--- src/rtl/tnoc_vc_credit_scheduler.sv ---
// Per-output-port virtual-channel scheduler: whole-packet round-robin
// arbitration over CHANNELS VC FIFOs, gated by per-VC downstream credits.
module tnoc_vc_credit_scheduler #(
   parameter int CHANNELS = 2,
   parameter int CREDITS  = 8,
   parameter int CW       = $clog2(CREDITS + 1)
) (
   input  logic                   clk,
   input  logic                   rst_n,
   input  logic [CHANNELS-1:0]    i_valid,
   input  logic [CHANNELS-1:0]    i_head,
   input  logic [CHANNELS-1:0]    i_tail,
   input  logic [CHANNELS-1:0]    i_credit_return,
   output logic [CHANNELS-1:0]    o_grant,
   output logic [CHANNELS-1:0]    o_send,
   output logic [CHANNELS*CW-1:0] o_credit,
   output logic                   o_locked,
   output logic                   o_credit_error
);

   localparam int            PW      = (CHANNELS > 1) ? $clog2(CHANNELS) : 1;
   localparam logic [CW-1:0] CR_MAX  = CW'(CREDITS);
   localparam logic [CW-1:0] CR_ONE  = CW'(1);
   localparam logic [PW-1:0] PTR_RST = PW'(CHANNELS - 1);

   typedef enum logic {
      ST_IDLE,
      ST_LOCKED
   } state_t;

   state_t              state_reg, state_next;
   logic [PW-1:0]       lock_vc_reg, lock_vc_next;
   logic [PW-1:0]       ptr_reg, ptr_next;
   logic [CW-1:0]       cr_reg [CHANNELS];
   logic                error_reg;

   logic [CHANNELS-1:0] has_credit;
   logic [CHANNELS-1:0] elig;
   logic [CHANNELS-1:0] overflow;
   logic [CHANNELS-1:0] grant;
   logic [CHANNELS-1:0] send;
   logic                win_found;
   logic [PW-1:0]       win_idx;

   genvar gi;
   generate
      for (gi = 0; gi < CHANNELS; gi++) begin : g_vc
         assign has_credit[gi] = (cr_reg[gi] != '0);
         assign elig[gi]       = i_valid[gi] & i_head[gi] & has_credit[gi];
         // A return with no matching send while already full has nowhere to go.
         assign overflow[gi]   = i_credit_return[gi] & ~send[gi] & (cr_reg[gi] == CR_MAX);
         assign o_credit[gi*CW +: CW] = cr_reg[gi];
      end
   endgenerate

   // Round-robin search starting just after the last granted VC.
   always_comb begin
      int            idx;
      logic [PW-1:0] idx_sel;
      win_found = 1'b0;
      win_idx   = '0;
      idx       = 0;
      idx_sel   = '0;
      for (int k = 1; k <= CHANNELS; k++) begin
         idx     = (int'(ptr_reg) + k) % CHANNELS;
         idx_sel = idx[PW-1:0];
         if (!win_found && elig[idx_sel]) begin
            win_found = 1'b1;
            win_idx   = idx_sel;
         end
      end
   end

   always_comb begin
      state_next   = state_reg;
      lock_vc_next = lock_vc_reg;
      ptr_next     = ptr_reg;
      grant        = '0;
      send         = '0;
      case (state_reg)
         ST_IDLE: begin
            if (win_found) begin
               grant[win_idx] = 1'b1;
               send[win_idx]  = 1'b1;
               ptr_next       = win_idx;
               if (!i_tail[win_idx]) begin
                  state_next   = ST_LOCKED;
                  lock_vc_next = win_idx;
               end
            end
         end
         ST_LOCKED: begin
            grant[lock_vc_reg] = 1'b1;
            if (i_valid[lock_vc_reg] && has_credit[lock_vc_reg]) begin
               send[lock_vc_reg] = 1'b1;
               if (i_tail[lock_vc_reg]) begin
                  state_next = ST_IDLE;
               end
            end
         end
         default: begin
            state_next = ST_IDLE;
         end
      endcase
      // Nothing may leave while reset is held, even though IDLE arbitration is combinational.
      if (!rst_n) begin
         grant = '0;
         send  = '0;
      end
   end

   always_ff @(posedge clk or negedge rst_n) begin
      if (!rst_n) begin
         state_reg   <= ST_IDLE;
         lock_vc_reg <= '0;
         ptr_reg     <= PTR_RST;
      end else begin
         state_reg   <= state_next;
         lock_vc_reg <= lock_vc_next;
         ptr_reg     <= ptr_next;
      end
   end

   always_ff @(posedge clk or negedge rst_n) begin
      if (!rst_n) begin
         for (int i = 0; i < CHANNELS; i++) begin
            cr_reg[i] <= CR_MAX;
         end
      end else begin
         for (int i = 0; i < CHANNELS; i++) begin
            if (send[i] && !i_credit_return[i]) begin
               cr_reg[i] <= cr_reg[i] - CR_ONE;
            end else if (!send[i] && i_credit_return[i] && (cr_reg[i] != CR_MAX)) begin
               cr_reg[i] <= cr_reg[i] + CR_ONE;
            end
         end
      end
   end

   always_ff @(posedge clk or negedge rst_n) begin
      if (!rst_n) begin
         error_reg <= 1'b0;
      end else if (|overflow) begin
         error_reg <= 1'b1;
      end
   end

   assign o_grant        = grant;
   assign o_send         = send;
   assign o_locked       = (state_reg == ST_LOCKED);
   assign o_credit_error = error_reg;

endmodule

--- config.mk ---
export PLATFORM = asap7
export DESIGN_NAME = tnoc_vc_credit_scheduler
export DESIGN_NICKNAME = d
export VERILOG_FILES = /design/src/rtl/tnoc_vc_credit_scheduler.sv
export SDC_FILE = /design/constraint.sdc
export NUM_CORES = 1
export LEC_CHECK = 0
export ABC_CLOCK_PERIOD_IN_PS = 450
export BUFFER_PORTS_ARGS = -buffer_cell BUFx2_ASAP7_75t_R
export CORE_ASPECT_RATIO = 1.25
export CORE_MARGIN = 3
export CORE_UTILIZATION = 40
export CORNER = WC
export DETAILED_ROUTE_END_ITERATION = 12
export GPL_TIMING_DRIVEN = 0
export PLACE_DENSITY = 0.76
export SLEW_MARGIN = 20
export SYNTH_ARGS = -nofsm -noshare
export SYNTH_HDL_FRONTEND = slang
export SYNTH_SLANG_ARGS = --single-unit
--- constraint.sdc ---
# times in ps, capacitances in fF
create_clock -name clk -period 450 [get_ports clk]
set_clock_uncertainty 10 [all_clocks]
set_input_delay 45 -clock clk [delete_from_list [all_inputs] [get_ports clk]]
set_output_delay 45 -clock clk [all_outputs]
set_load 2 [all_outputs]
* Word-level counts from Yosys, hierarchy flattened *
Index checks and enable logic that the tools add are counted.

word-level totals
  flip-flop bits (word level) = 12
  input bits = 10
  output and inout bits = 14
  logic and storage cells = 91

operators by class
  add/subtract/negate cells = 6
  $lt $le $gt $ge = 6
  equality and inequality tests = 4
  muxes and demuxes = 35
  bitwise operators = 12
  reductions and logical operators = 22

operators with widths
  cell                 count
  $mux 1               22
  $mux 4               4
  $logic_and 1x1->1    10
  $add 4x1->4 const B  2
  $and 1x1->1          8
  $eq 4x4->1 const B   2
  $lt 1x2->1 const B   4
  $mux 2               4
  $ne 4x4->1 const B   2
  $pmux 2 s2           2
  $reduce_bool 4->1    2
  $sub 4x1->4 const B  2
  $logic_not 1->1      5
  $not 1->1            4
  $reduce_bool 2->1    2
  $reduce_and 3->1     1
  $add 1x1->1 const B  2
  $demux 1 s1          2
  $ge 1x1->1 const B   2
  $pmux 1 s2           1
  $reduce_and 2->1     1
  $reduce_or 2->1      1

* Logic depth before layout (Yosys ltp) *
Gate-level depths: netlist of run 1.

  word-level depth = 20
  mapped depth = 9
  mapped depth without buffers = 8

* Worst setup path after synthesis of run 1 *
No wires, ideal clock.

  kind = register to register
  start = register cr_reg, in the netlist o_credit[2]
  end = register cr_reg, in the netlist o_credit[2]
  setup time = 40.1 ps
  arrival time = 464.0 ps
  data required time = 399.9 ps
  slack = -64.1 ps
  stages on the path, launching flop included = 9
  buffers on the path = 0
  period minus slack after synthesis = 514.1 ps
  cell sequence = DFFASRHQNx1 -> AND4x2 -> OR4x1 -> OAI21x1 -> AND2x2 -> FAx1 -> AND2x2 -> AO22x1 -> XNOR2x1

on the way
  longest elaborated chain between the ends = 19

RTL lines
  element                                                                RTL line  RTL
  start: declaration                                                     34        logic [CW-1:0] cr_reg [CHANNELS];
  start signal: indexed assignment                                       132       cr_reg[i] <= cr_reg[i] - CR_ONE;
  start signal: indexed assignment                                       134       cr_reg[i] <= cr_reg[i] + CR_ONE;
  $reduce_bool 4->1 (*)                                                  48        assign has_credit[gi] = (cr_reg[gi] != '0);
  $and 1x1->1                                                            49        assign elig[gi] = i_valid[gi] & i_head[gi] & has_credit[gi];
  $mux 1 (implied by the code) (2 in a row)                              67        if (!win_found && elig[idx_sel]) begin
  $mux 1                                                                 67
  $logic_not 1->1                                                        67
  $logic_and 1x1->1                                                      67
  $mux 1                                                                 67
  $lt 1x2->1 (implied by the code) / $ge 1x1->1 (equally long branches)  84        send[win_idx] = 1'b1;
  [2 not listed]                                                         n/a
  $demux 1 s1                                                            84
  $mux 2                                                                 82        if (win_found) begin
  $pmux 2 s2 (*)                                                         80        case (state_reg)
  $mux 2 (*)                                                             106       if (!rst_n) begin
  via o_send[0]                                                          15        output logic [CHANNELS-1:0] o_send,
  $logic_not 1->1                                                        133       end else if (!send[i] && i_credit_return[i] && (cr_reg[i] != CR_MAX)) begin
  $logic_and 1x1->1 (2 in a row)                                         133
  $reduce_bool 2->1 (no source line)                                     n/a

Mark *: on every way through the listed nets, which the timed path passes. The rest lies on a longest branch. The select of a mux whose other input is x is not followed.
A chain may end at the register's enable or synchronous reset.

* Worst setup path after layout of run 1 *
  start = register state_reg, in the netlist o_locked
  end = register cr_reg, in the netlist o_credit[6]

on the way
  longest elaborated chain between the ends = 7

RTL lines
  element                             RTL line  RTL
  start: declaration                  31        state_t state_reg, state_next;
  start signal: assignment            118       state_reg <= state_next;
  $not 1->1 (no source line)          n/a
  $pmux 2 s2 (*)                      80
  $mux 2 (*)                          106
  $logic_not 1->1                     133
  $logic_and 1x1->1 (2 in a row)      133
  $reduce_bool 2->1 (no source line)  n/a

Mark *: on every way between the ends. The rest lies on a longest branch, timed or not.

==> flow_summary.json, run 1 <==
{
  "gp_congestion": 0.503,
  "stdcell_count": 215,
  "period_share": 1.02,
  "synth_area_leaders": "DFFASRHQNx1 32%, INVx1 6.2%, AND2x2 4.3%, NOR2x1 4.3%, AOI21x1 4.1%",
  "status": "complete, but fails checks",
  "path_cells": "AND2x2 -> OA31x2 -> OA211x2 -> FAx1 -> INVx1 -> AND2x2 -> AO22x2 -> XNOR2x1",
  "path_common_cell": "AND2x2",
  "power.total_mw": 0.196,
  "layout.nets": 183,
  "cts_root_buf": "BUFx2",
  "vias_per_cell": 5.36,
  "synth_top_cell_area_share": 0.322,
  "overflow": 0,
  "cts_buffers": 3,
  "slowest_delay_ps": 117,
  "place_inst": 188,
  "die_area_um2": 143,
  "synth-seq-cells": 12,
  "worstPathBufferInverterCount": 1,
  "cp_slowest_cell": "DFFASRHQNx1",
  "critPathTopFamily": "compound AO/OA/AOI/OAI gates",
  "r2r_slack_ps": -9,
  "ir_drop_mv": 5.79,
  "port_buffers": 23,
  "critPathCaptureType": "flip-flop",
  "yosys_warnings": 1,
  "synth_flop_cell": "DFFASRHQNx1",
  "synth_area_um2": 14.1,
  "grt_pass1_wl_um": 536,
  "routedWlPerCell_um": 1.57,
  "synth_comb_area_leader": "compound AO/OA/AOI/OAI gates",
  "fmax_ghz": 2.18,
  "synth_common_cells": "20 x INVx1, 12 x DFFASRHQNx1, 7 x AND2x2, 7 x NOR2x1, 6 x AO21x1",
  "start_kind": "flip-flop",
  "r2r_cells": 8,
  "netlist_instances": 108,
  "finalHoldViolations": 0,
  "drt_iter0_drc": 20,
  "finalSetupTns_ps": -11.1,
  "first_pass_iters": 3,
  "drv_slew": 0,
  "ys_types": 31,
  "ant_nets": 0,
  "cts.clk_slew.worst_paths_ps": 33,
  "drive_above_1_share": 0.450,
  "setup_viol": 2,
  "path_class": "reg2reg",
  "synth_xor_area_frac": 0.0713,
  "p_leak_nw": 198,
  "drc": 0,
  "min_path_type": "in2async",
  "area_growth_pct": 40.1,
  "cp.required_ps": 473,
  "initial_core_util": 0.434,
  "ios": 24,
  "dr_total_vias": 1152,
  "cts_max_level": 1,
  "ys_seq_area_frac": 0.322,
  "clock_sinks": 12,
  "relSlewSlack": 0.679,
  "critPathArrivalTime_ps": 483,
  "cellPowerDensity_nw_per_um2": 9920,
  "worstMarginPinSlew_ps": 103,
  "synth_compound_area_frac": 0.252,
  "violations": "setup timing",
  "ys_async_sr_fraction": 1.00,
  "rows": 23,
  "core_region_area_um2": 32.5,
  "diodes": 0,
  "place_hpwl_um": 264,
  "grt_pass1_vias": 1152,
  "cts_buffer_depth": 2,
  "reg2reg_to": "o_credit[6]",
  "setup_slack_ps": -9.41,
  "period_needed_ps": 459,
  "syn_avg_cell_area_um2": 0.131,
  "gr-usage-all-layers": 0.0288,
  "synth.most_common_cell": "INVx1",
  "routed_wl_um": 338,
  "synthSimpleGateAreaFrac": 0.242,
  "largest_reg_flops": 8,
  "cts_tree": "done",
  "die_h_um": 12.6,
  "rr_startpoint": "o_locked",
  "clk_latency_ps": 59,
  "die_x_um": 11.3,
  "grt_max_degree": 16,
  "fin_hold_ws_ps": 2.39,
  "fillCellCount": 181,
  "rsz0062_at_grt": "true",
  "synthAdderAreaFrac": 0.0289,
  "cap_violations": 0,
  "synth_top_cell_by_area": "DFFASRHQNx1",
  "path_max_fanout": 4
}
-- logic make-up (layout without fill, tap and decap cells) --
family | count (synthesis) | in the layout
adders and majority gates | 2 | 2
AOI/OAI and AO/OA | 29 | 29
other | 1 | 12
xor gates and xnor gates | 6 | 6
and+or+nand+nor | 35 | 35
buffers and inverters | 23 | 73
DFF | 12 | 12
-- metal layers --
layer | vias to the layer above | wire length, µm | track usage
M2 | 608 | 110 | 0.0493
M3 | 62 | 177 | 0.0644
M7 | - | 0 | 0
M4 | 10 | 43 | 0.0205
M1 | 472 | - | -
M5 | 0 | 7 | 0.00467
M6 | 0 | 0 | 0
-- where the power goes --
group	leakage [nW]	internal (mW)	switching, mW	total (mW)
Sequential	30.3	0.0444	0.00972	0.0542
Clock	2.83	0.00535	0.00753	0.0129
Combinational	165	0.0634	0.0656	0.129
Total	198	0.113	0.0829	0.196
-- how the worst max path moves through the flow --
stage | slack, ps | endpoint | cells after the start | from
after CTS | -8 | o_credit[6] | 8 | o_locked
final | -9 | o_credit[6] | 8 | o_locked
after global placement | -66 | o_credit[6] | 9 | o_credit[0]
after detailed placement | -75 | o_credit[6] | 9 | o_credit[0]
after floorplan | -56 | o_credit[2] | 8 | o_credit[0]
after global routing | -26 | o_credit[6] | 8 | o_credit[5]
-- through the flow --
| stage | cell area (µm²) | utilization | setup WS, ps |
|---|---|---|---|
| 6_report | 19.8 | 0.608 | -9.41 |
| 5_1_grt | 19.8 | 0.608 | -25.8 |
| 4_1_cts | 19.3 | 0.593 | -8.29 |
| 3_5_place_dp | 17.6 | 0.542 | -74.8 |
| 3_3_place_gp | 17.6 | 0.542 | -66.3 |
| 2_1_floorplan | 14.6 | - | -56.1 |
-- area by class of cell --
| type | instances | area, µm² | area share |
|---|---|---|---|
| Inverter | 22 | 0.991 | 0.0501 |
| Tap cell | 46 | 1.34 | 0.0678 |
| Clock buffer | 3 | 0.219 | 0.0111 |
| Multi-Input combinational cell | 72 | 8.46 | 0.428 |
| Tie cell | 12 | 0.525 | 0.0265 |
| Timing Repair Buffer | 48 | 3.69 | 0.187 |
| Sequential cell | 12 | 4.55 | 0.230 |
-- placed cells by master, fill, tap and decap left out, types with 3 or more instances in the layout --
master,synthesis,layout
XNOR2x2,3,3
OR3x1,4,4
AND3x1,4,4
OA21x2,3,3
BUFx2,0,46
OR4x1,4,4
NOR2x1,7,6
AND2x2,7,7
DFFASRHQNx1,12,12
TIEHIx1,1,12
INVx1,20,20
AO21x1,6,6
AOI21x1,5,5
AOI211x1,3,3
XNOR2x1,3,3
OA211x2,3,3
BUFx3,0,3
-- repair_timing --
action,4_1_cts,5_1_grt
setup buffers,19,5
pin swaps,7,6
hold endpoints to repair,12,0
setup endpoints to repair,8,6
resized for setup,4,3
hold buffers,1,0
(Power assumes the default switching activity.)
==> run 2, diff against run 1 <==
--- a/config.mk
+++ b/config.mk
@@ -5,6 +5,7 @@
 export SDC_FILE = /design/constraint.sdc
 export NUM_CORES = 1
 export LEC_CHECK = 0
+export ABC_AREA = 1
 export ABC_CLOCK_PERIOD_IN_PS = 450
 export BUFFER_PORTS_ARGS = -buffer_cell BUFx2_ASAP7_75t_R
 export CORE_ASPECT_RATIO = 1.25
==> run 2 against run 1 <==
The flow still finishes with violations (setup timing). Cell count is 18% higher. Register-to-register slack worse by 19 ps. Flip-flop and latch count stayed put. Worst setup slack lost 19 ps. First-iteration DRC count is 45% lower. Area after synthesis up 13%. Global-route usage increased by 0.21 points. Clock-buffer cell count increased by 1. Critical path type is now reg2out. Critical endpoint is now o_grant[1]. Highest routed layer unchanged.
==> flow_summary.json, run 2 <==
{
  "ir_drop_mv": 4.52,
  "diodes": 0,
  "ios": 24,
  "period_share": 1.06,
  "dr_total_vias": 1332,
  "cts_buffers": 3,
  "netlist_instances": 134,
  "area_growth_pct": 42.9,
  "port_buffers": 23,
  "routedWlPerCell_um": 1.57,
  "m2_length_um": 122,
  "drive_above_1_share": 0.441,
  "layout_commonest_cell": "BUFx2",
  "path_cells": "NAND2x2 -> OAI21x1 -> OAI21x1 -> BUFx3 -> NOR2x1 -> AO21x1 -> AND2x2 -> BUFx6f",
  "die_x_um": 11.7,
  "start_kind": "flip-flop",
  "cts_max_level": 1,
  "min_path_type": "in2async",
  "layout.nets": 217,
  "synth-seq-cells": 12,
  "mostFrequentLayoutCells": "48 x BUFx2, 26 x INVx1, 14 x AOI21x1",
  "period_needed_ps": 478,
  "synth.most_common_cell": "INVx1",
  "p_leak_nw": 235,
  "power.total_mw": 0.255,
  "synth_top_cell_by_area": "DFFASRHQNx1",
  "routed-wl-m4_um": 29,
  "post-route-util": 0.602,
  "slowest_delay_ps": 116,
  "gp_congestion": 0.458,
  "drc": 0,
  "place_hpwl_um": 295,
  "cts_root_buf": "BUFx2",
  "cts_buffer_depth": 2,
  "clock_sinks": 12,
  "cp_slowest_cell": "DFFASRHQNx1",
  "wl_m3_um": 219,
  "grt_max_degree": 10,
  "cap_violations": 0,
  "violations": "setup timing",
  "drv_slew": 0,
  "clk_latency_ps": 63,
  "die_area_um2": 152,
  "path_max_fanout": 3,
  "routed_wl_um": 398,
  "gr-usage-all-layers": 0.0309,
  "cellPowerDensity_nw_per_um2": 11200,
  "synth_flop_cell": "DFFASRHQNx1",
  "grt_pass1_vias": 1328,
  "status": "complete, but fails checks",
  "overflow": 0,
  "drt_iter0_drc": 11,
  "rsz0062_at_grt": "true",
  "ys_async_sr_fraction": 1.00,
  "ys_seq_area_frac": 0.285,
  "setup_viol": 11,
  "path_class": "reg2out",
  "largest_reg_flops": 8,
  "yosys_warnings": 1,
  "path_common_cell": "OAI21x1",
  "vias_per_cell": 5.24,
  "synth_area_um2": 16.0,
  "cts.clk_slew.worst_paths_ps": 38,
  "rows": 25,
  "ant_nets": 0,
  "core_region_area_um2": 37.9,
  "cp.required_ps": 395,
  "first_pass_iters": 2,
  "cts_tree": "done",
  "worstMarginPinSlew_ps": 101,
  "relSlewSlack": 0.685,
  "critPathArrivalTime_ps": 424,
  "synth_common_cells": "29 x INVx1, 14 x AOI21x1",
  "critPathCaptureType": "output pin",
  "fin_hold_ws_ps": 7.56,
  "initial_core_util": 0.421,
  "fmax_ghz": 2.09,
  "syn_avg_cell_area_um2": 0.119,
  "grt_pass1_wl_um": 597,
  "die_h_um": 13.1,
  "synth_top_cell_area_share": 0.285,
  "synth_area_leaders": "DFFASRHQNx1 28%, AOI21x1 10%, OAI21x1 8.8%, INVx1 7.9%, NAND2x1 6.6%",
  "setup_slack_ps": -28.5,
  "finalHoldViolations": 0,
  "ys_types": 21
}
-- run 2: power breakdown --
group          leakage, nW  internal [mW]  switching [mW]
Combinational          199         0.0817          0.0963
Clock                 6.13         0.0111         0.00871
Sequential            30.0         0.0448          0.0119
-- run 2: worst paths after layout --
kind                                startpoint              to  slack [ps]  depth (start not counted)
worst max-delay path               o_credit[0]      o_grant[1]         -28                          8
min in group clk                     i_tail[0]        o_locked          12                          3
worst min-delay path                     rst_n         ptr_reg           8                          3
worst min register to register  o_credit_error  o_credit_error          95                          2
worst max register to register     o_credit[7]     o_credit[6]         -28                         11
max in group asynchronous                rst_n     o_credit[0]         337                          4
-- run 2: cell type report --
cell class              instances  area [µm²]
inverters                      33        1.56
multi-input cells              87        9.86
fillers                       202        15.1
tie cells                      12       0.525
flip-flops and latches         12        4.55
plain buffers                   1      0.0729
repair buffers                 55        4.40
well taps                      50        1.46
clock buffers                   4       0.394
-- run 2: critical path, delay by kind of cell, from the launching register on --
family          cells  cell delay [ps]
compound gates      3               95
buf+inv             2               64
flops               1              116
simple gates        3               86
-- run 2: metrics by stage --
stage                     instance area [µm²]  cells  setup WS, ps  TNS (ps)
after global routing                     22.8    254         -47.5      -376
after floorplan                          16.5    145         -64.6      -198
after CTS                                22.3    248         -31.2      -186
final                                    22.8    254         -28.5      -178
after detailed placement                 19.6    218         -92.8      -436
after global placement                   19.6    218         -88.8      -374
-- run 2: per-layer routing --
metal  vias to the layer above  share of wire  global-route usage
M1                         534              -                   -
M2                         701           0.31              0.0556
M3                          76           0.55              0.0695
M4                          21          0.073             0.00652
M5                           0          0.065              0.0168
M6                           0              0                   0
M7                           -              0                   0
-- run 2: kinds of logic (layout without fill, tap and decap cells) --
family / after synthesis / in the layout / share of synthesized area
compound gates: 36 / 36 / 0.251
xor+xnor: 4 / 4 / 0.0402
buf+inv: 34 / 93 / 0.0986
flops: 12 / 12 / 0.285
other cells: 1 / 12 / 0.00274
fa+ha+maj: 2 / 2 / 0.0256
simple gates: 45 / 45 / 0.297
-- run 2: repair_timing --
item	CTS	global route
pin swaps	21	19
hold buffers	3	0
gates resized for setup	14	3
setup buffers	23	7
setup endpoints to repair	12	12
hold endpoints to repair	12	0
gates cloned	0	0
==> run 3, diff against run 2 <==
--- a/config.mk
+++ b/config.mk
@@ -7,14 +7,14 @@
 export LEC_CHECK = 0
 export ABC_AREA = 1
 export ABC_CLOCK_PERIOD_IN_PS = 450
-export BUFFER_PORTS_ARGS = -buffer_cell BUFx2_ASAP7_75t_R
 export CORE_ASPECT_RATIO = 1.25
 export CORE_MARGIN = 3
-export CORE_UTILIZATION = 40
+export CORE_UTILIZATION = 50
 export CORNER = WC
 export DETAILED_ROUTE_END_ITERATION = 12
+export DONT_BUFFER_PORTS = 1
 export GPL_TIMING_DRIVEN = 0
-export PLACE_DENSITY = 0.76
+export PLACE_DENSITY = 0.81
 export SLEW_MARGIN = 20
 export SYNTH_ARGS = -nofsm -noshare
 export SYNTH_HDL_FRONTEND = slang
==> run 3 against run 2 <==
The flow still finishes with violations (setup timing). Clock-buffer cell count unchanged. Sequential share of layout area up 1.4 points. Core utilization up 11 points. Design area down 6.7%. Flip-flop and latch count unchanged. Total power down 4.6%. Cell count down 8.7%. Combinational power down 6%. Hold slack worse by 4.1 ps. Critical path type is now reg2reg. Largest cell class unchanged. Largest power group unchanged.
==> flow_summary.json, run 3 (synthesized netlist as in run 2, its figures left out) <==
{
  "top_layer": "M5",
  "ant_nets": 0,
  "routed_wl_um": 368,
  "rsz0062_at_grt": "true",
  "violations": "setup timing",
  "gp_congestion": 0.511,
  "dr_total_vias": 1261,
  "grt_pass1_vias": 1269,
  "period_needed_ps": 481,
  "cellPowerDensity_nw_per_um2": 11400,
  "path_class": "reg2reg",
  "cp.required_ps": 473,
  "p_leak_nw": 206,
  "ios": 24,
  "fillCellCount": 152,
  "cts.clk_slew.worst_paths_ps": 40,
  "diodes": 0,
  "drc": 0,
  "cts_buffers": 3,
  "period_share": 1.07,
  "routedWlPerCell_um": 1.59,
  "drv_slew": 0,
  "area_growth_pct": 33.3,
  "power.total_mw": 0.243,
  "core_region_area_um2": 29.8,
  "min_path_type": "in2async",
  "drt_iter0_drc": 13,
  "clock_sinks": 12,
  "place_hpwl_um": 280,
  "first_pass_iters": 2,
  "die_area_um2": 136,
  "mostFrequentLayoutCells": "31 x BUFx2, 27 x INVx1, 14 x AOI21x1",
  "finalHoldViolations": 0,
  "critPathArrivalTime_ps": 504,
  "grt_max_degree": 10,
  "fmax_ghz": 2.08,
  "rows": 22,
  "wl_m3_um": 188,
  "port_buffers": 0,
  "place_inst": 189,
  "drive_above_1_share": 0.388,
  "gr-usage-all-layers": 0.0324,
  "setup_slack_ps": -30.7,
  "overflow": 0,
  "setup_viol": 11,
  "start_kind": "flip-flop",
  "critPathCaptureType": "flip-flop",
  "stdcell_count": 232,
  "die_h_um": 12.3,
  "die_x_um": 11.1,
  "vias_per_cell": 5.44,
  "worstMarginPinSlew_ps": 101,
  "cts_tree": "done",
  "largest_reg_flops": 8,
  "routed-wl-m4_um": 51,
  "ir_drop_mv": 7.22,
  "grt_pass1_wl_um": 575,
  "relSlewSlack": 0.685,
  "cts_buffer_depth": 2,
  "clk_latency_ps": 62,
  "initial_core_util": 0.535,
  "layout_commonest_cell": "BUFx2",
  "cap_violations": 0,
  "status": "complete, but fails checks",
  "cts_root_buf": "BUFx2",
  "m2_length_um": 106,
  "cts_max_level": 1,
  "layout.nets": 201,
  "path_max_fanout": 5
}
[run 3: power breakdown]
part	internal (mW)	switching, mW	leakage, nW
registers	0.0448	0.0109	30.0
clock network	0.0111	0.00864	6.13
logic	0.0740	0.0933	170
total	0.130	0.113	206
[run 3: final cells by class]
class                   count  area, µm²  area share
plain buffers               1     0.0729     0.00342
clock buffers               4      0.394      0.0185
inverters                  33       1.53      0.0719
multi-input cells          87       9.91       0.466
flip-flops and latches     12       4.55       0.214
well taps                  44       1.28      0.0603
tie cells                  12      0.525      0.0247
repair buffers             39       3.02       0.142
[run 3: what timing repair did]
item / CTS / global route
gates resized for setup: 6 / 3
pin swaps: 16 / 9
endpoints found under the hold margin: 13 / 0
setup buffers: 27 / 7
endpoints found under the setup margin: 11 / 14
hold buffers: 5 / 0
[run 3: final timing paths]
| path | start | end | slack, ps | depth (start not counted) |
|---|---|---|---|---|
| setup / recovery | o_credit[4] | o_credit[0] | -31 | 10 |
| hold / removal | rst_n | o_credit[3] | 3 | 3 |
| setup reg to reg | o_credit[4] | o_credit[0] | -31 | 10 |
| hold reg to reg | o_credit_error | o_credit_error | 110 | 2 |
| max in group asynchronous | rst_n | o_credit[1] | 341 | 4 |
| min in group clk | i_credit_return[0] | o_credit[3] | 6 | 4 |
[run 3: through the flow]
step / setup WS (ps) / utilization / TNS [ps] / instance area (µm²) / hold WS (ps)
finish: -30.7 / 0.714 / -223 / 21.3 / 3.44
global route: -53.0 / 0.714 / -437 / 21.3 / 3.79
CTS: -32.3 / 0.694 / -204 / 20.7 / 4.89
detailed placement: -96.3 / 0.595 / -445 / 17.7 / -5.43
global placement: -89.3 / 0.595 / -387 / 17.7 / -5.53
floorplan: -64.6 / - / -198 / 16.5 / -7.84
[run 3: per-layer routing]
| metal | vias to the layer above | global-route usage |
|---|---|---|
| M1 | 502 | - |
| M7 | - | 0 |
| M6 | 0 | 0 |
| M3 | 77 | 0.0680 |
| M5 | 0 | 0.0130 |
| M4 | 13 | 0.0181 |
| M2 | 669 | 0.0585 |
[run 3: worst max-delay path: stages (launching register included)]
cell,delay [ps]
DFFASRHQNx1,102
BUFx3,39
AND2x4,29
AOI21x1,21
OAI21x1,26
BUFx3,37
OAI21x1,26
NOR2x2,36
NOR2x1,29
AOI21x1,36
XOR2x2,59
